## src/rtl/tot_raw_pattern_gen.sv

```systemverilog
// ---------------------------------------------------------------------------
// tot_raw_pattern_gen
//   Builds the raw TOT front-end pattern (21-tap delay-line snapshot plus the
//   two 3-bit ripple counters) from a binary {coarse, fine} code, i.e. the
//   inverse of the TOT encoder. Emits one code or a code ramp, each held for
//   a programmable dwell, with the intended code presented for scoreboarding.
//
// Ports
//   clk, rst          clock, synchronous active-high reset
//   start             begin operation (sampled only when idle)
//   mode              0 = single code, 1 = sweep
//   code_start        {coarse[8:6], fine[5:0]} first code
//   code_end          {coarse, fine} sweep upper bound
//   step              fine increment per sweep point (0 acts as 1)
//   dwell             cycles each code is held (0 acts as 1)
//   bubble_en         inject one bubble above the thermometer edge
//   A                 raw delay-line pattern
//   counterA/B        ripple counters for positive / negative input
//   code_out          code that produced the current pattern
//   valid             first cycle of each new pattern
//   busy              operation in progress
//   done              one-cycle end-of-operation pulse
//   sat_err           sticky: a fine field above 20 was clamped
// ---------------------------------------------------------------------------
module tot_raw_pattern_gen #(
  parameter int unsigned NTAP    = 21,
  parameter int unsigned DWELL_W = 8
) (
  input  logic               clk,
  input  logic               rst,
  input  logic               start,
  input  logic               mode,
  input  logic [8:0]         code_start,
  input  logic [8:0]         code_end,
  input  logic [3:0]         step,
  input  logic [DWELL_W-1:0] dwell,
  input  logic               bubble_en,
  output logic [NTAP-1:0]    A,
  output logic [2:0]         counterA,
  output logic [2:0]         counterB,
  output logic [8:0]         code_out,
  output logic               valid,
  output logic               busy,
  output logic               done,
  output logic               sat_err
);

  localparam int unsigned CODE_W = 9;
  localparam int unsigned FINE_W = 6;
  localparam int unsigned LIN_W  = 8;

  // Idle delay-line state: alternating taps, bit i = ~i[0]
  localparam logic [NTAP-1:0] ALT = NTAP'(21'h15_5555);

  typedef enum logic [1:0] {
    IDLE = 2'd0,
    HOLD = 2'd1,
    DONE = 2'd2
  } state_e;

  state_e               state_q, state_d;
  logic [NTAP-1:0]      a_q, a_d;
  logic [2:0]           cnt_a_q, cnt_a_d;
  logic [2:0]           cnt_b_q, cnt_b_d;
  logic [CODE_W-1:0]    code_q, code_d;
  logic                 valid_q, valid_d;
  logic                 busy_q, busy_d;
  logic                 done_q, done_d;
  logic                 sat_q, sat_d;
  logic [DWELL_W-1:0]   dwell_cnt_q, dwell_cnt_d;
  logic                 mode_q, mode_d;
  logic [CODE_W-1:0]    end_q, end_d;
  logic [3:0]           step_q, step_d;
  logic [DWELL_W-1:0]   dwell_q, dwell_d;
  logic                 bub_q, bub_d;

  // Fine codes above the last tap saturate at the last tap
  function automatic logic [FINE_W-1:0] clamp_fine(input logic [FINE_W-1:0] f);
    return (f > FINE_W'(20)) ? FINE_W'(20) : f;
  endfunction

  // Linear position of a code: coarse*21 + fine
  function automatic logic [LIN_W-1:0] lin(input logic [2:0] c,
                                           input logic [FINE_W-1:0] f);
    return (LIN_W'(c) * LIN_W'(21)) + LIN_W'(f);
  endfunction

  // Thermometer of 'fine' ones XORed onto the alternating background
  function automatic logic [NTAP-1:0] tap_pattern(input logic [FINE_W-1:0] f,
                                                  input logic bub);
    logic [NTAP-1:0] therm;
    therm = (NTAP'(1) << f) - NTAP'(1);
    if (bub && (f < FINE_W'(20))) begin
      therm = therm ^ (NTAP'(1) << (f + FINE_W'(1)));
    end
    return ALT ^ therm;
  endfunction

  // Negative-input counter has already rolled once the edge passes mid-line
  function automatic logic [2:0] counter_b(input logic [2:0] c,
                                           input logic [FINE_W-1:0] f);
    return (f > FINE_W'(10)) ? (c + 3'd1) : c;
  endfunction

  // Next sweep point derived from the currently displayed code
  logic [FINE_W-1:0] fine_sum_c;
  logic              carry_c;
  logic [FINE_W-1:0] nxt_fine_c;
  logic [3:0]        nxt_coarse_c;
  logic              in_range_c;

  always_comb begin
    fine_sum_c   = code_q[5:0] + FINE_W'(step_q);
    carry_c      = fine_sum_c > FINE_W'(20);
    nxt_fine_c   = carry_c ? (fine_sum_c - FINE_W'(21)) : fine_sum_c;
    nxt_coarse_c = {1'b0, code_q[8:6]} + 4'(carry_c);
    in_range_c   = ~nxt_coarse_c[3] &&
                   (lin(nxt_coarse_c[2:0], nxt_fine_c) <= lin(end_q[8:6], end_q[5:0]));
  end

  // Clamped versions of the request, used only at acceptance
  logic [FINE_W-1:0] start_fine_c;
  logic [FINE_W-1:0] end_fine_c;
  logic              clamp_hit_c;

  always_comb begin
    start_fine_c = clamp_fine(code_start[5:0]);
    end_fine_c   = clamp_fine(code_end[5:0]);
    clamp_hit_c  = (code_start[5:0] > FINE_W'(20)) || (code_end[5:0] > FINE_W'(20));
  end

  // Next-state and output logic
  logic              load_c;
  logic [CODE_W-1:0] load_code_c;
  logic              load_bub_c;

  always_comb begin
    state_d     = state_q;
    a_d         = a_q;
    cnt_a_d     = cnt_a_q;
    cnt_b_d     = cnt_b_q;
    code_d      = code_q;
    valid_d     = 1'b0;
    busy_d      = busy_q;
    done_d      = 1'b0;
    sat_d       = sat_q;
    dwell_cnt_d = dwell_cnt_q;
    mode_d      = mode_q;
    end_d       = end_q;
    step_d      = step_q;
    dwell_d     = dwell_q;
    bub_d       = bub_q;
    load_c      = 1'b0;
    load_code_c = code_q;
    load_bub_c  = bub_q;

    case (state_q)
      IDLE: begin
        if (start) begin
          mode_d      = mode;
          end_d       = {code_end[8:6], end_fine_c};
          step_d      = (step == 4'd0) ? 4'd1 : step;
          dwell_d     = (dwell == '0) ? DWELL_W'(1) : dwell;
          bub_d       = bubble_en;
          sat_d       = clamp_hit_c;
          busy_d      = 1'b1;
          load_c      = 1'b1;
          load_code_c = {code_start[8:6], start_fine_c};
          load_bub_c  = bubble_en;
          state_d     = HOLD;
        end
      end

      HOLD: begin
        if (dwell_cnt_q >= dwell_q) begin
          if (mode_q && in_range_c) begin
            load_c      = 1'b1;
            load_code_c = {nxt_coarse_c[2:0], nxt_fine_c};
          end else begin
            busy_d  = 1'b0;
            done_d  = 1'b1;
            state_d = DONE;
          end
        end else begin
          dwell_cnt_d = dwell_cnt_q + DWELL_W'(1);
        end
      end

      DONE: begin
        state_d = IDLE;
      end

      default: begin
        state_d = IDLE;
        busy_d  = 1'b0;
      end
    endcase

    // A freshly loaded code counts as its first dwell cycle
    if (load_c) begin
      a_d         = tap_pattern(load_code_c[5:0], load_bub_c);
      cnt_a_d     = load_code_c[8:6];
      cnt_b_d     = counter_b(load_code_c[8:6], load_code_c[5:0]);
      code_d      = load_code_c;
      valid_d     = 1'b1;
      dwell_cnt_d = DWELL_W'(1);
    end
  end

  // State and output registers
  always_ff @(posedge clk) begin
    if (rst) begin
      state_q     <= IDLE;
      a_q         <= ALT;
      cnt_a_q     <= 3'd0;
      cnt_b_q     <= 3'd0;
      code_q      <= '0;
      valid_q     <= 1'b0;
      busy_q      <= 1'b0;
      done_q      <= 1'b0;
      sat_q       <= 1'b0;
      dwell_cnt_q <= '0;
      mode_q      <= 1'b0;
      end_q       <= '0;
      step_q      <= 4'd1;
      dwell_q     <= DWELL_W'(1);
      bub_q       <= 1'b0;
    end else begin
      state_q     <= state_d;
      a_q         <= a_d;
      cnt_a_q     <= cnt_a_d;
      cnt_b_q     <= cnt_b_d;
      code_q      <= code_d;
      valid_q     <= valid_d;
      busy_q      <= busy_d;
      done_q      <= done_d;
      sat_q       <= sat_d;
      dwell_cnt_q <= dwell_cnt_d;
      mode_q      <= mode_d;
      end_q       <= end_d;
      step_q      <= step_d;
      dwell_q     <= dwell_d;
      bub_q       <= bub_d;
    end
  end

  assign A        = a_q;
  assign counterA = cnt_a_q;
  assign counterB = cnt_b_q;
  assign code_out = code_q;
  assign valid    = valid_q;
  assign busy     = busy_q;
  assign done     = done_q;
  assign sat_err  = sat_q;

endmodule

```

## config.mk

```make
export PLATFORM = ihp-sg13g2
export DESIGN_NAME = tot_raw_pattern_gen
export DESIGN_NICKNAME = d
export VERILOG_FILES = /design/src/rtl/tot_raw_pattern_gen.sv
export SDC_FILE = /design/constraint.sdc
export NUM_CORES = 1
export LEC_CHECK = 0
export BUFFER_PORTS_ARGS = -buffer_cell sg13g2_buf_2
export CAP_MARGIN = 10
export CORE_MARGIN = 24
export CORE_UTILIZATION = 30
export DETAILED_ROUTE_END_ITERATION = 6
export PLACE_DENSITY_LB_ADDON = 0.12
export SYNTH_ARGS = -nofsm -noshare
export SYNTH_HDL_FRONTEND = slang
export SYNTH_SLANG_ARGS = --single-unit
```

## constraint.sdc

```tcl
create_clock -name clk -period 4.6 [get_ports clk]
set_clock_uncertainty 0.15 [all_clocks]
set_input_delay 0.23 -clock clk [delete_from_list [all_inputs] [get_ports clk]]
set_output_delay 0.23 -clock clk [all_outputs]
set_load 0.01 [all_outputs]
```

# Yosys cells after proc, flatten, opt, wreduce, memory -nomap -nowiden
# Cells that the tools add are included.
[totals] out_inout_bits=40 wordCells=94 inputBits=35 register_bits=73
[classes] n_addsub=9 reduce_logical=15 shifts=2 multipliers=2 eq_ne=6 muxes=31 n_lt_le_gt_ge=7 n_bitwise=6
[ops] cell="21-bit 2-to-1 mux" count=2
[ops] cell="1-bit by 6-bit << shifter with 21-bit output, first input constant" count=2
[ops] cell="9-bit 2-to-1 mux" count=3
[ops] cell="21-bit by 2-bit subtractor with 21-bit output, second input constant" count=1
[ops] cell="21-bit bitwise XOR" count=1
[ops] cell="6-bit by 5-bit > comparator with 1-bit output, second input constant" count=3
[ops] cell="6-bit 2-to-1 mux" count=3
[ops] cell="9-bit one-hot mux with 2 select lines" count=1
[ops] cell="8-bit by 6-bit adder with 8-bit output" count=2
[ops] cell="3-bit by 5-bit multiplier with 8-bit output, second input constant" count=2
[ops] cell="1-bit 2-to-1 mux" count=13
[ops] cell="11-bit NOT" count=1
[ops] cell="8-bit by 1-bit adder with 8-bit output, second input constant" count=1
[ops] cell="8-bit >= comparator" count=1
[ops] cell="8-bit less-or-equal comparator" count=1
[ops] cell="8-bit zero test" count=1
[ops] cell="8-bit 2-to-1 mux" count=1
[ops] cell="2-bit != test, second input constant" count=4
[ops] cell="6-bit by 1-bit adder with 6-bit output, second input constant" count=1
[ops] cell="6-bit by 4-bit adder with 6-bit output" count=1
[ops] cell="6-bit by 4-bit > comparator with 1-bit output, second input constant" count=1
[ops] cell="6-bit by 5-bit < comparator with 1-bit output, second input constant" count=1
[ops] cell="2-bit 2-to-1 mux" count=3
[ops] cell="2-bit AND reduction" count=3
[ops] cell="20 further kinds" count=25

# Depth between registers and ports, before layout
# Gate-level depths: netlist of the first run.
[logic_depth] word_depth=17 depth_mapped=30 depth_no_buf=20

# Worst setup path after synthesis of the first run
# OpenSTA, ideal clock, no wires.
[synth_timing] kind="register -> register" startpoint="register code_q[2], in the netlist code_out[2]" endpoint="register a_q[3], in the netlist A[3]" setup_slack_ns=0.776 t_required_ns=4.312 path_stages_with_launch=29 setup_time_ns=0.138 period_less_slack_ns=3.824 path_buffers=8 arrival_ns=3.536 path_cell_list="dfrbpq_1 > buf_8 > xnor2_1 > nor4_2 > or3_1 > buf_8 > a21oi_2 > a221oi_1 > a21o_1 > buf_8 > nand3_1 > a221oi_1 > buf_2 > a22oi_1 > a221oi_1 > buf_2 > o21ai_1 > xor2_1 > a221oi_1 > o21ai_1 > and3_1 > buf_4 > a21o_1 > or4_1 > buf_4 > a21o_1 > buf_4 > or3_1 > a221oi_1"
[synth_via] elab_chain_len=16 word_cells_on_any_way=27 cone_classes="6 x add/sub; 1 x mul; 3 x order compare; 2 x shift; 10 x mux; 2 x bitwise; 3 x reduce/logical"
[synth_lines] element="from (decl)" line="65" text="logic [CODE_W-1:0] code_q, code_d;"
[synth_lines] element="from (signal assigned)" line="233" text="code_q <= code_d;"
[synth_lines] element="6-bit by 4-bit adder with 6-bit output" line="113" text="fine_sum_c = code_q[5:0] + FINE_W'(step_q);"
[synth_lines] element="6-bit by 5-bit > comparator with 1-bit output" line="114" text="carry_c = fine_sum_c > FINE_W'(20);"
[synth_lines] element="3-bit by 1-bit adder with 4-bit output" line="116" text="nxt_coarse_c = {1'b0, code_q[8:6]} + 4'(carry_c);"
[synth_lines] element="3-bit by 5-bit multiplier with 8-bit output" line="85" text="return (LIN_W'(c) * LIN_W'(21)) + LIN_W'(f);"
[synth_lines] element="8-bit by 6-bit adder with 8-bit output" line="85"
[synth_lines] element="8-bit less-or-equal comparator" line="118" text="(lin(nxt_coarse_c[2:0], nxt_fine_c) <= lin(end_q[8:6], end_q[5:0]));"
[synth_lines] element="1-bit logical AND" line="117" text="in_range_c = ~nxt_coarse_c[3] &&"
[synth_lines] element="1-bit logical AND" line="176" text="if (mode_q && in_range_c) begin"
[synth_lines] element="9-bit 2-to-1 mux" line="176"
[synth_lines] element="9-bit 2-to-1 mux" line="175" text="if (dwell_cnt_q >= dwell_q) begin"
[synth_lines] element="9-bit one-hot mux with 2 select lines" line="157" text="case (state_q)"
[synth_lines] element="1-bit by 6-bit << shifter with 21-bit output or 6-bit by 1-bit adder with 6-bit output (tied branches)" line="92, 94"
[synth_lines] element="21-bit by 2-bit subtractor with 21-bit output or 1-bit by 6-bit << shifter with 21-bit output (tied branches)" line="92, 94"
[synth_lines] element="21-bit bitwise XOR" line="94" text="therm = therm ^ (NTAP'(1) << (f + FINE_W'(1)));"
[synth_lines] element="21-bit 2-to-1 mux" line="93" text="if (bub && (f < FINE_W'(20))) begin"
[synth_lines] element="21-bit 2-to-1 mux" line="200" text="if (load_c) begin"
[synth_lines] element="to (signal assigned)" line="214" text="a_q <= ALT;"
[synth_lines] element="to (signal assigned)" line="230" text="a_q <= a_d;"
[synth_lines] element="to (decl)" line="62" text="logic [NTAP-1:0] a_q, a_d;"
# Parallel ways exist; a longest one is shown, timed or not. The select of a mux whose other input is x is not followed.
# A chain may end at the register's enable or synchronous reset.

# Worst setup path in the final report of the first run
[layout_timing] startpoint="register code_q[1], in the netlist code_out[1]" endpoint="register a_q[18], in the netlist A[18]"
[layout_via] elab_chain_len=17 word_cells_on_any_way=28 cone_classes="6 x add/sub; 1 x mul; 3 x order compare; 2 x shift; 10 x mux; 3 x bitwise; 3 x reduce/logical"
[layout_lines] element="6-bit by 4-bit adder with 6-bit output" line="113"
[layout_lines] element="6-bit by 5-bit > comparator with 1-bit output" line="114"
[layout_lines] element="3-bit by 1-bit adder with 4-bit output" line="116"
[layout_lines] element="3-bit by 5-bit multiplier with 8-bit output" line="85"
[layout_lines] element="8-bit by 6-bit adder with 8-bit output" line="85"
[layout_lines] element="8-bit less-or-equal comparator" line="118"
[layout_lines] element="1-bit logical AND" line="117"
[layout_lines] element="1-bit logical AND" line="176"
[layout_lines] element="9-bit 2-to-1 mux" line="176"
[layout_lines] element="9-bit 2-to-1 mux" line="175"
[layout_lines] element="9-bit one-hot mux with 2 select lines" line="157"
[layout_lines] element="1-bit by 6-bit << shifter with 21-bit output or 6-bit by 1-bit adder with 6-bit output (tied branches)" line="92, 94"
[layout_lines] element="21-bit by 2-bit subtractor with 21-bit output or 1-bit by 6-bit << shifter with 21-bit output (tied branches)" line="92, 94"
[layout_lines] element="21-bit bitwise XOR" line="94"
[layout_lines] element="21-bit 2-to-1 mux" line="93"
[layout_lines] element="21-bit 2-to-1 mux" line="200"
[layout_lines] element="11-bit NOT (no line)"
# Parallel ways exist; a longest one is shown, timed or not. The select of a mux whose other input is x is not followed.

==> Flow_metrics.wiki, run 1 <==
{| class="wikitable"
! Metric !! Value
|-
| Number of buffers on the longest clock path || 2
|-
| Total clock sinks || 69
|-
| Static leakage power || 1470 nW
|-
| Data required time at the worst endpoint || 4.63 ns
|-
| Number of global-route vias before repair || 6,583
|-
| Antenna-violating nets left || 0
|-
| Largest stage delay on the critical path || 0.23 ns
|-
| Count of vias placed by the detailed router || 6,498
|-
| Die area || 58,100 um^2
|-
| H-tree depth reported by CTS || 4
|-
| Most instantiated cells after synthesis || sg13g2_nand2_1 (97), sg13g2_nor2_1 (83), sg13g2_a21oi_1 (76), sg13g2_o21ai_1 (73), sg13g2_dfrbpq_1 (69)
|-
| CP dominant cell by count || sg13g2_a221oi_1
|-
| Number of placed I/O pins || 75
|-
| Wire length of the first global-routing pass || 44,000 um
|-
| Share of synthesized area spent on multiplexers || 0.00975
|-
| Fraction of layout instances using a drive strength above 1 || 0.112
|-
| Detailed Place HPWL || 23,200 um
|-
| Status || complete, but fails checks
|-
| Top post-synthesis cells by area || sg13g2_dfrbpq_1 (30%), sg13g2_nand2_1 (6.3%), sg13g2_a21oi_1 (6.2%)
|-
| Post-synth cell types || 35
|-
| Register clock-pin slew on the reported worst setup and hold paths || 0.03 ns
|-
| Final-report hold violation count || 0
|-
| Core outline area || 36,400 um^2
|-
| Library cell with the highest instance count after synthesis || sg13g2_nand2_1
|-
| Maximum Capacitance Violations || 0
|-
| Synthesized-area fraction occupied by ao, oa, aoi and oai cells || 0.218
|-
| Initial core utilization || 0.307
|-
| Total power || 2.07 mW
|-
| Endpoint kind of the worst setup timing path || flip-flop
|-
| Rows || 50
|-
| Cell type of the slowest stage on the worst timing path || sg13g2_dfrbpq_1
|-
| Final critical delay including setup and external delays || 4.31 ns
|-
| Xor and xnor fraction of the mapped netlist area || 0.0585
|-
| Routed Metal3 length || 11,800 um
|-
| Die Height || 241 um
|-
| Overflow left after global routing || 0
|-
| Tot GR Track Use || 0.0653
|-
| Main combinational cell family by area after synthesis || simple AND/OR/NAND/NOR gates
|-
| Kind of critical path || flip-flop to flip-flop
|-
| Iteration-0 DRC count of the detailed router || 287
|-
| Synthesized instance count || 883
|-
| Power density relative to cell area || 154 nW/um^2
|-
| Main synth FF type || sg13g2_dfrbpq_1
|-
| Largest net degree at the start of global routing || 17
|-
| Worst slack at placement || 0.163 ns
|-
| Family with the most delay on the worst path || compound AO/OA/AOI/OAI gates
|-
| Maximum vdd ir drop || 5.17 mV
|-
| Clk Tree Root Cell || sg13g2_buf_8
|-
| Setup slack after layout || 0.291 ns
|-
| Post-route DRC violation count || 0
|-
| Crit path max fanout || 8
|-
| Synthesized area per cell || 12.6 um^2
|-
| Total Metal4 wirelength after detailed routing || 684 um
|-
| Post-detailed-route via-to-cell ratio || 5.99
|-
| Total number of yosys warnings || 1
|-
| Setup violations, final || 0
|-
| Antenna violations before repair || 0
|-
| Share of the clock period used by the worst path || 0.937
|-
| Register area share after synthesis || 0.303
|-
| Post-synthesis register bit count || 69
|-
| GPL Wtd Cong || 0.501
|-
| Buffer and inverter count on the worst path || 7
|-
| Wire length after detailed routing || 28,600 um
|-
| Quantity of I/O buffers inserted on ports || 74
|-
| Area growth syn-to-layout || 20.4%
|-
| Area fraction of the dominant cell type after synthesis || 0.303
|-
| Arrival time reported for the critical path endpoint || 4.33 ns
|-
| Category of the worst setup path launch point || flip-flop
|-
| Layout filler cell count || 2,475
|-
| Clock latency at the later pin of the worst-skew pair || 0.29 ns
|-
| Drt pass-1 iters || 4
|-
| TritonCTS clock tree || done
|-
| Antenna cell count || 0
|-
| Average wire length per cell after detail routing || 26.4 um
|-
| Fraction of the mapped netlist area in simple logic gates || 0.313
|-
| Slew @ Worst Pin || 0.353 ns
|-
| Width of the chip || 241 um
|-
| Net count of the finished layout || 1,111
|-
| Number of max-fanout violations in the final report || 1
|-
| Path category of the worst min-delay check || input pin to flip-flop
|-
| Worst reg2reg setup slack || 0.29 ns
|-
| Achievable Freq || 232 MHz
|-
| Violated checks || fanout limit
|-
| Tapcell count || 0
|-
| Biggest area consumer among synthesized cells || sg13g2_dfrbpq_1
|-
| Max Slew Vio Count || 0
|-
| Detailed-routing wirelength on Metal2 || 16,100 um
|-
| Total clock buffers created by CTS || 17
|-
| Normalized max-slew margin || 0.859
|-
| Mapped cell area || 11,200 um^2
|}
## worst reg2reg max path, stage delays in order, from the launching register on
cell and delay (ns):
sg13g2_dfrbpq_1 0.23, sg13g2_buf_1 0.15, sg13g2_nand2b_1 0.09, sg13g2_a221oi_1 0.23
sg13g2_or3_2 0.19, sg13g2_a21oi_2 0.06, sg13g2_a221oi_1 0.21, sg13g2_a21o_1 0.18
sg13g2_buf_2 0.13, sg13g2_buf_2 0.14, sg13g2_nand2_2 0.13, sg13g2_xnor2_1 0.13
sg13g2_a221oi_1 0.16, sg13g2_buf_2 0.13, sg13g2_xnor2_1 0.10, sg13g2_buf_4 0.11
sg13g2_o21ai_1 0.05, sg13g2_a21o_1 0.13, sg13g2_a221oi_1 0.15, sg13g2_buf_1 0.15
sg13g2_o21ai_1 0.16, sg13g2_and3_1 0.15, sg13g2_a21o_1 0.16, sg13g2_or4_1 0.23
sg13g2_buf_1 0.13, sg13g2_nand2b_1 0.10, sg13g2_a221oi_1 0.15, sg13g2_nand2b_1 0.10
## per-layer routing
metal / part of all wire / track usage / vias to the layer above
Metal1: - / - / 3429
Metal2: 0.56 / 0.172 / 2946
Metal3: 0.41 / 0.0973 / 121
Metal4: 0.024 / 0 / 2
Metal5: 0.00045 / 0 / -
## cell usage in the layout (no fill, tap or decap), drive strengths merged, types with 30 or more instances in the layout
cell,count
a21oi,79
tiehi,69
o21ai,73
inv,57
nor3,37
xnor2,30
nand2,98
dfrbpq,69
a221oi,36
buf,193
nor2,85
nand3,43
## sequential cells by signal, summed over array words and instances, names as in the netlist
name	cells
A	21
bub_q	1
busy	1
code_out	6
counterA	3
counterB	3
done	1
dwell_cnt_q	8
dwell_q	8
end_q	8
mode_q	1
sat_err	1
state_q	2
step_q	4
valid	1
## layout make-up
| type | instances | area [um^2] | area share |
|---|---|---|---|
| Tie cell | 69 | 501 | 0.0372 |
| Sequential cell | 69 | 3380 | 0.251 |
| Clock inverter | 11 | 59.9 | 0.00445 |
| Multi-Input combinational cell | 677 | 6720 | 0.500 |
| Timing Repair Buffer | 196 | 1790 | 0.133 |
| Inverter | 46 | 250 | 0.0186 |
| Clock buffer | 17 | 749 | 0.0557 |
## final timing paths
kind | depth (start not counted) | to | startpoint
hold / removal | 4 | end_q[3]$_SDFFE_PP0P_ | code_end[5]
setup reg to reg | 27 | A[18]$_SDFFE_PP1P_ | code_out[1]$_SDFFE_PP0P_
hold reg to reg | 2 | counterB[0]$_SDFFE_PP0P_ | counterB[0]$_SDFFE_PP0P_
setup / recovery | 27 | A[18]$_SDFFE_PP1P_ | code_out[1]$_SDFFE_PP0P_
## report_power, final
group | switching (mW) | internal [mW] | total [mW]
clock network | 0.221 | 0.527 | 0.749
logic | 0.260 | 0.176 | 0.436
registers | 0.0247 | 0.862 | 0.887
## stage by stage
| stage | std cells | cell area, um^2 | hold slack (ns) | setup TNS [ns] | util |
|---|---|---|---|---|---|
| after floorplan | 951 | 11700 | 0.128 | 0 | - |
| after global placement | 1020 | 12100 | 0.131 | 0 | 0.333 |
| after detailed placement | 1020 | 12100 | 0.130 | 0 | 0.333 |
| after CTS | 1067 | 13200 | 0.0150 | 0 | 0.364 |
| after global routing | 1085 | 13400 | 0.0410 | -0.212 | 0.370 |
| final | 1085 | 13400 | 0.0538 | 0 | 0.370 |
## what timing repair did
item / CTS / global route
hold buffers: 19 / 1
endpoints found under the setup margin: 0 / 24
hold endpoints to repair: 22 / 1
setup buffers: 0 / 17
resized for setup: 0 / 6
## kinds of logic after synthesis
| logic type | Yosys count |
|---|---|
| AO/OA/AOI/OAI | 231 |
| XOR/XNOR | 45 |
| buffers and inverters | 136 |
| flip-flops | 69 |
| multiplexers | 6 |
| other | 1 |
| AND/OR/NAND/NOR | 395 |
Power figures use the tool's default switching activity.
==> inputs of run 2 (changes only) <==
--- a/config.mk
+++ b/config.mk
@@ -7,6 +7,7 @@
 export LEC_CHECK = 0
 export BUFFER_PORTS_ARGS = -buffer_cell sg13g2_buf_2
 export CAP_MARGIN = 10
+export CORE_ASPECT_RATIO = 0.75
 export CORE_MARGIN = 24
 export CORE_UTILIZATION = 30
 export DETAILED_ROUTE_END_ITERATION = 6
==> constraint.sdc (replaced) <==
create_clock -name clk -period 4.6 [get_ports clk]
set_clock_uncertainty 0.15 [all_clocks]
set_input_delay 0.23 -clock clk [delete_from_list [all_inputs] [get_ports clk]]
set_output_delay 0.23 -clock clk [all_outputs]
set_load 0.02 [all_outputs]
==> Flow_metrics.wiki, run 2 (synthesized netlist as in run 1, its figures left out) <==
{| class="wikitable"
! Metric !! Value
|-
| GPL Wtd Cong || 0.488
|-
| Max Slew Vio Count || 0
|-
| Drt pass-1 iters || 5
|-
| Antenna-violating nets left || 0
|-
| Top Metal Used || Metal4
|-
| Total stage count of the critical path || 23
|-
| Series of cell instances along the critical path || buf_1 -> or2_1 -> and3_1 -> or3_2 -> nor2_2 -> a221oi_1 -> a21oi_2 -> o21ai_1 -> a221oi_1 -> buf_1 -> or2_1 -> a221oi_1 -> buf_1 -> nor3_1 -> a221oi_1 -> nor4_1 -> o21ai_1 -> and3_1 -> a21o_1 -> or4_1 -> a21o_1 -> or3_1 -> a221oi_1
|-
| Startpoint of the lowest-slack hold path || step[0]
|-
| Number of max-fanout violations in the final report || 1
|-
| Hold Path Cell Cnt || 3
|-
| Total clock sinks || 69
|-
| Rows || 43
|-
| CP dominant cell by count || sg13g2_a221oi_1
|-
| Clock latency at the later pin of the worst-skew pair || 0.29 ns
|-
| Reg-to-reg endpoint || A[3]$_SDFFE_PP0P_
|-
| Achievable Freq || 233 MHz
|-
| Register clock-pin slew on the reported worst setup and hold paths || 0.03 ns
|-
| Final critical delay including setup and external delays || 4.28 ns
|-
| Count of vias placed by the detailed router || 6,455
|-
| Total clock buffers created by CTS || 17
|-
| Tapcell count || 0
|-
| Overflow left after global routing || 0
|-
| Width of the chip || 271 um
|-
| Clk Tree Root Cell || sg13g2_buf_8
|-
| Setup violations, final || 0
|-
| Category of the worst setup path launch point || flip-flop
|-
| Maximum Capacitance Violations || 0
|-
| Total Metal4 wirelength after detailed routing || 519 um
|-
| Post-detailed-route via-to-cell ratio || 5.98
|-
| Antenna violations before repair || 0
|-
| Most common cell after layout, fill and taps aside || sg13g2_nand2_1
|-
| Static leakage power || 1470 nW
|-
| Status || complete, but fails checks
|-
| Violated checks || fanout limit
|-
| Wire length after detailed routing || 28,300 um
|-
| Post-route DRC violation count || 0
|-
| Arrival time reported for the critical path endpoint || 4.29 ns
|-
| Largest stage delay on the critical path || 0.37 ns
|-
| RSZ-0062 raised after global routing || no
|-
| H-tree depth reported by CTS || 4
|-
| R2R cell count || 23
|-
| Path category of the worst min-delay check || input pin to flip-flop
|-
| Average wire length per cell after detail routing || 26.2 um
|-
| Number of flip-flops under the largest register name || 21
|-
| Total negative slack for setup checks || 0 ns
|-
| Worst r2r src || code_out[0]$_SDFFE_PP0P_
|-
| TritonCTS clock tree || done
|-
| Die Height || 215 um
|-
| Final-report hold violation count || 0
|-
| Iteration-0 DRC count of the detailed router || 321
|-
| Maximum vdd ir drop || 2.00 mV
|-
| Net count of the finished layout || 1,105
|-
| Fraction of layout instances using a drive strength above 1 || 0.108
|-
| Largest net degree at the start of global routing || 17
|-
| Routed Metal3 length || 13,200 um
|-
| Crit path max fanout || 8
|-
| Normalized max-slew margin || 0.847
|-
| Die area || 58,200 um^2
|-
| Share of the clock period used by the worst path || 0.931
|-
| Number of global-route vias before repair || 6,592
|-
| Detailed Place HPWL || 23,000 um
|-
| Wire length of the first global-routing pass || 43,600 um
|-
| Tot GR Track Use || 0.0647
|-
| Top library cells by usage in the layout, fill and taps aside || sg13g2_nand2_1 (97), sg13g2_buf_1 (87), sg13g2_nor2_1 (83)
|-
| Family with the most delay on the worst path || simple AND/OR/NAND/NOR gates
|-
| Detailed-routing wirelength on Metal2 || 14,500 um
|-
| Power density relative to cell area || 155 nW/um^2
|-
| Antenna cell count || 0
|-
| Initial core utilization || 0.308
|-
| Worst reg2reg setup slack || 0.32 ns
|-
| Total power || 2.08 mW
|-
| Layout filler cell count || 2,422
|-
| Number of placed I/O pins || 75
|-
| Endpoint kind of the worst setup timing path || flip-flop
|-
| Quantity of I/O buffers inserted on ports || 74
|-
| Slew @ Worst Pin || 0.385 ns
|-
| Buffer and inverter count on the worst path || 3
|-
| Cell type of the slowest stage on the worst timing path || sg13g2_a221oi_1
|-
| Core outline area || 36,200 um^2
|-
| Area growth syn-to-layout || 19.8%
|-
| Kind of critical path || flip-flop to flip-flop
|-
| Data required time at the worst endpoint || 4.60 ns
|-
| Number of buffers on the longest clock path || 2
|-
| Hold Crit Endpoint || step_q[0]$_SDFFE_PP1P_
|}
-- run 2: cell types whose count changed in the layout (fill, tap and decap cells not counted), sizes merged --
cell | previous run | this run
buf | 193 | 188
dlygate4sd3 | 20 | 19
-- run 2: layout make-up --
type	instances	area, um^2	share of cell area
Sequential cell	69	3380	0.253
Tie cell	69	501	0.0374
Clock buffer	17	749	0.0560
Timing Repair Buffer	190	1710	0.128
Multi-Input combinational cell	677	6720	0.503
Inverter	46	250	0.0187
Clock inverter	11	59.9	0.00448
-- run 2: per-layer routing --
metal	global-route usage	vias to the layer above
Metal5	0	-
Metal4	0	0
Metal3	0.110	112
Metal2	0.154	2928
Metal1	-	3415
-- run 2: report_power, final --
group | internal, mW | switching, mW
clock network | 0.527 | 0.221
registers | 0.862 | 0.0255
logic | 0.169 | 0.271
total | 1.56 | 0.518
-- run 2: repair_timing --
action                                 in CTS  in global routing
setup endpoints to repair                   0                 24
endpoints found under the hold margin      21                  0
resized for setup                           0                  6
hold buffers                               19                  0
setup buffers                               0                 11
-- run 2: stage by stage --
step,setup slack (ns),hold slack [ns],instances,utilization,instance area (um^2)
final,0.316,0.0326,1079,0.370,13400
after global routing,0.00925,0.0203,1079,0.370,13400
after CTS,0.123,0.0110,1068,0.366,13300
after detailed placement,0.145,0.128,1021,0.335,12100
after global placement,0.223,0.129,1021,0.335,12100
after floorplan,0.738,0.128,951,-,11700
-- run 2: worst register-to-register path: cells and delay by family (launching register included) --
family	cells	stage delay [ns]
DFF	1	0.23
AOI/OAI and AO/OA	10	1.67
buffers and inverters	3	0.42
and+or+nand+nor	10	1.68
-- run 2: how the worst max path moves through the flow --
stage,startpoint,endpoint,slack (ns)
after global routing,code_out[0]$_SDFFE_PP0P_,A[3]$_SDFFE_PP0P_,0.009
after global placement,step_q[1]$_SDFFE_PP0P_,A[3]$_SDFFE_PP0P_,0.22
after floorplan,code_out[2]$_SDFFE_PP0P_,A[3]$_SDFFE_PP0P_,0.74
final,code_out[0]$_SDFFE_PP0P_,A[3]$_SDFFE_PP0P_,0.32
after detailed placement,code_out[0]$_SDFFE_PP0P_,A[3]$_SDFFE_PP0P_,0.14
after CTS,code_out[0]$_SDFFE_PP0P_,A[3]$_SDFFE_PP0P_,0.12
==> inputs of run 3 (changes only) <==
--- a/config.mk
+++ b/config.mk
@@ -7,11 +7,12 @@
 export LEC_CHECK = 0
 export BUFFER_PORTS_ARGS = -buffer_cell sg13g2_buf_2
 export CAP_MARGIN = 10
-export CORE_ASPECT_RATIO = 0.75
+export CORE_ASPECT_RATIO = 1.5
 export CORE_MARGIN = 24
 export CORE_UTILIZATION = 30
 export DETAILED_ROUTE_END_ITERATION = 6
 export PLACE_DENSITY_LB_ADDON = 0.12
+export SETUP_SLACK_MARGIN = 0.4
 export SYNTH_ARGS = -nofsm -noshare
 export SYNTH_HDL_FRONTEND = slang
 export SYNTH_SLANG_ARGS = --single-unit
==> constraint.sdc (replaced) <==
create_clock -name clk -period 4.99 [get_ports clk]
set_clock_uncertainty 0.15 [all_clocks]
set_input_delay 0.2495 -clock clk [delete_from_list [all_inputs] [get_ports clk]]
set_output_delay 0.2495 -clock clk [all_outputs]
set_load 0.02 [all_outputs]
==> Flow_metrics.wiki, run 3 (synthesized netlist as in run 1, its figures left out) <==
{| class="wikitable"
! Metric !! Value
|-
| Path category of the worst min-delay check || input pin to flip-flop
|-
| Antenna-violating nets left || 0
|-
| Routed Metal3 length || 11,000 um
|-
| Total negative slack for setup checks || 0 ns
|-
| Register clock-pin slew on the reported worst setup and hold paths || 0.03 ns
|-
| Maximum Capacitance Violations || 0
|-
| Violated checks || fanout limit
|-
| Endpoint kind of the worst setup timing path || flip-flop
|-
| Largest net degree at the start of global routing || 17
|-
| Family with the most delay on the worst path || simple AND/OR/NAND/NOR gates
|-
| Total clock sinks || 69
|-
| Number of global-route vias before repair || 6,505
|-
| Cell type of the slowest stage on the worst timing path || sg13g2_or4_1
|-
| Total clock buffers created by CTS || 17
|-
| Worst r2r src || code_out[1]$_SDFFE_PP0P_
|-
| Number of flip-flops under the largest register name || 21
|-
| Power density relative to cell area || 143 nW/um^2
|-
| Final critical delay including setup and external delays || 4.33 ns
|-
| Post-route DRC violation count || 0
|-
| Antenna cell count || 0
|-
| Static leakage power || 1460 nW
|-
| Largest stage delay on the critical path || 0.25 ns
|-
| Detailed Place HPWL || 24,300 um
|-
| Clock latency at the later pin of the worst-skew pair || 0.30 ns
|-
| Iteration-0 DRC count of the detailed router || 378
|-
| CP dominant cell by count || sg13g2_buf_1
|-
| Number of buffers on the longest clock path || 2
|-
| Slew @ Worst Pin || 0.354 ns
|-
| Rows || 61
|-
| Tot GR Track Use || 0.0683
|-
| Status || complete, but fails checks
|-
| Overflow left after global routing || 0
|-
| Achievable Freq || 231 MHz
|-
| Category of the worst setup path launch point || flip-flop
|-
| Detailed-routing wirelength on Metal2 || 17,700 um
|-
| Fraction of layout instances using a drive strength above 1 || 0.112
|-
| Worst reg2reg setup slack || 0.66 ns
|-
| Final-report hold violation count || 0
|-
| Tapcell count || 0
|-
| Data required time at the worst endpoint || 5.02 ns
|-
| Die Height || 284 um
|-
| Core outline area || 36,300 um^2
|-
| Crit path max fanout || 8
|-
| Most common cell after layout, fill and taps aside || sg13g2_buf_1
|-
| R2R cell count || 25
|-
| Setup violations, final || 0
|-
| Width of the chip || 206 um
|-
| Number of max-fanout violations in the final report || 1
|-
| GPL Wtd Cong || 0.487
|-
| Quantity of I/O buffers inserted on ports || 74
|-
| Max Slew Vio Count || 0
|-
| Arrival time reported for the critical path endpoint || 4.36 ns
|-
| Total power || 1.94 mW
|-
| Buffer and inverter count on the worst path || 8
|-
| Count of vias placed by the detailed router || 6,774
|-
| RSZ-0062 raised after global routing || no
|-
| Clk Tree Root Cell || sg13g2_buf_8
|-
| Die area || 58,400 um^2
|-
| Wire length after detailed routing || 30,200 um
|-
| Top library cells by usage in the layout, fill and taps aside || sg13g2_buf_1 (102), sg13g2_nand2_1 (96), sg13g2_buf_2 (86)
|-
| Normalized max-slew margin || 0.859
|-
| Share of the clock period used by the worst path || 0.869
|-
| Antenna violations before repair || 0
|-
| Wire length of the first global-routing pass || 45,400 um
|-
| Post-detailed-route via-to-cell ratio || 6.18
|-
| Hold Path Cell Cnt || 3
|-
| TritonCTS clock tree || done
|-
| Initial core utilization || 0.308
|-
| Number of placed I/O pins || 75
|-
| Average wire length per cell after detail routing || 27.5 um
|-
| Total Metal4 wirelength after detailed routing || 1540 um
|-
| Kind of critical path || flip-flop to flip-flop
|-
| Utilization of the core after routing || 0.372
|-
| Hold Crit Endpoint || step_q[0]$_SDFFE_PP1P_
|-
| Maximum vdd ir drop || 1.49 mV
|-
| Area growth syn-to-layout || 20.9%
|-
| Reg-to-reg endpoint || A[19]$_SDFFE_PP0P_
|-
| Drt pass-1 iters || 4
|-
| Net count of the finished layout || 1,122
|-
| H-tree depth reported by CTS || 4
|-
| Startpoint of the lowest-slack hold path || step[0]
|}
run 3: cell count changes in the layout (fill, tap and decap cells not counted), sizes merged:
cell | before | now
dlygate4sd3 | 19 | 18
buf | 188 | 206
run 3: metrics by stage:
step | cells | cell area [um^2] | hold slack [ns] | setup WS (ns)
after floorplan | 951 | 11700 | 0.128 | 1.13
after global placement | 1018 | 12100 | 0.131 | 0.398
after detailed placement | 1018 | 12100 | 0.133 | 0.439
after CTS | 1064 | 13200 | 0.0188 | 0.424
after global routing | 1096 | 13500 | 0.0480 | 0.376
final | 1096 | 13500 | 0.0469 | 0.656
run 3: per-layer routing:
metal / track usage / vias to the layer above / share of wire
Metal2: 0.190 / 3107 / 0.59
Metal3: 0.0901 / 207 / 0.36
Metal4: 0.00450 / 2 / 0.051
Metal1: - / 3458 / -
Metal5: 0 / - / 0.00013
run 3: what timing repair did:
item / in CTS / in global routing
resized for setup: 0 / 12
setup buffers: 0 / 32
endpoints found under the setup margin: 0 / 35
endpoints found under the hold margin: 18 / 0
hold buffers: 18 / 0
run 3: worst min-delay path, cell delays in order:
cell and delay, ns:
sg13g2_buf_2 0.06, sg13g2_o21ai_1 0.07, sg13g2_nand3b_1 0.05
run 3: final cells by class:
type | instances | area (um^2)
sequential | 69 | 3380
inverter | 46 | 250
clock buffer | 17 | 749
clock inverter | 11 | 59.9
tie | 69 | 501
fill | 2480 | 22800
timing repair buffer | 207 | 1830
multi-input combinational | 677 | 6730
run 3: how the worst max path moves through the flow:
stage / from / to / slack [ns] / cells after the start
after CTS: code_out[1]$_SDFFE_PP0P_ / A[19]$_SDFFE_PP0P_ / 0.42 / 25
after global placement: code_out[2]$_SDFFE_PP0P_ / counterB[1]$_SDFFE_PP0P_ / 0.40 / 23
after floorplan: code_out[2]$_SDFFE_PP0P_ / A[3]$_SDFFE_PP0P_ / 1.13 / 28
after global routing: code_out[1]$_SDFFE_PP0P_ / A[5]$_SDFFE_PP0P_ / 0.38 / 28
after detailed placement: code_out[1]$_SDFFE_PP0P_ / A[19]$_SDFFE_PP0P_ / 0.44 / 25
final: code_out[1]$_SDFFE_PP0P_ / A[19]$_SDFFE_PP0P_ / 0.66 / 25
run 3: report_power, final:
| part | total (mW) | switching, mW | internal (mW) |
|---|---|---|---|
| sequential | 0.816 | 0.0218 | 0.795 |
| clock | 0.703 | 0.216 | 0.486 |
| combinational | 0.417 | 0.257 | 0.160 |
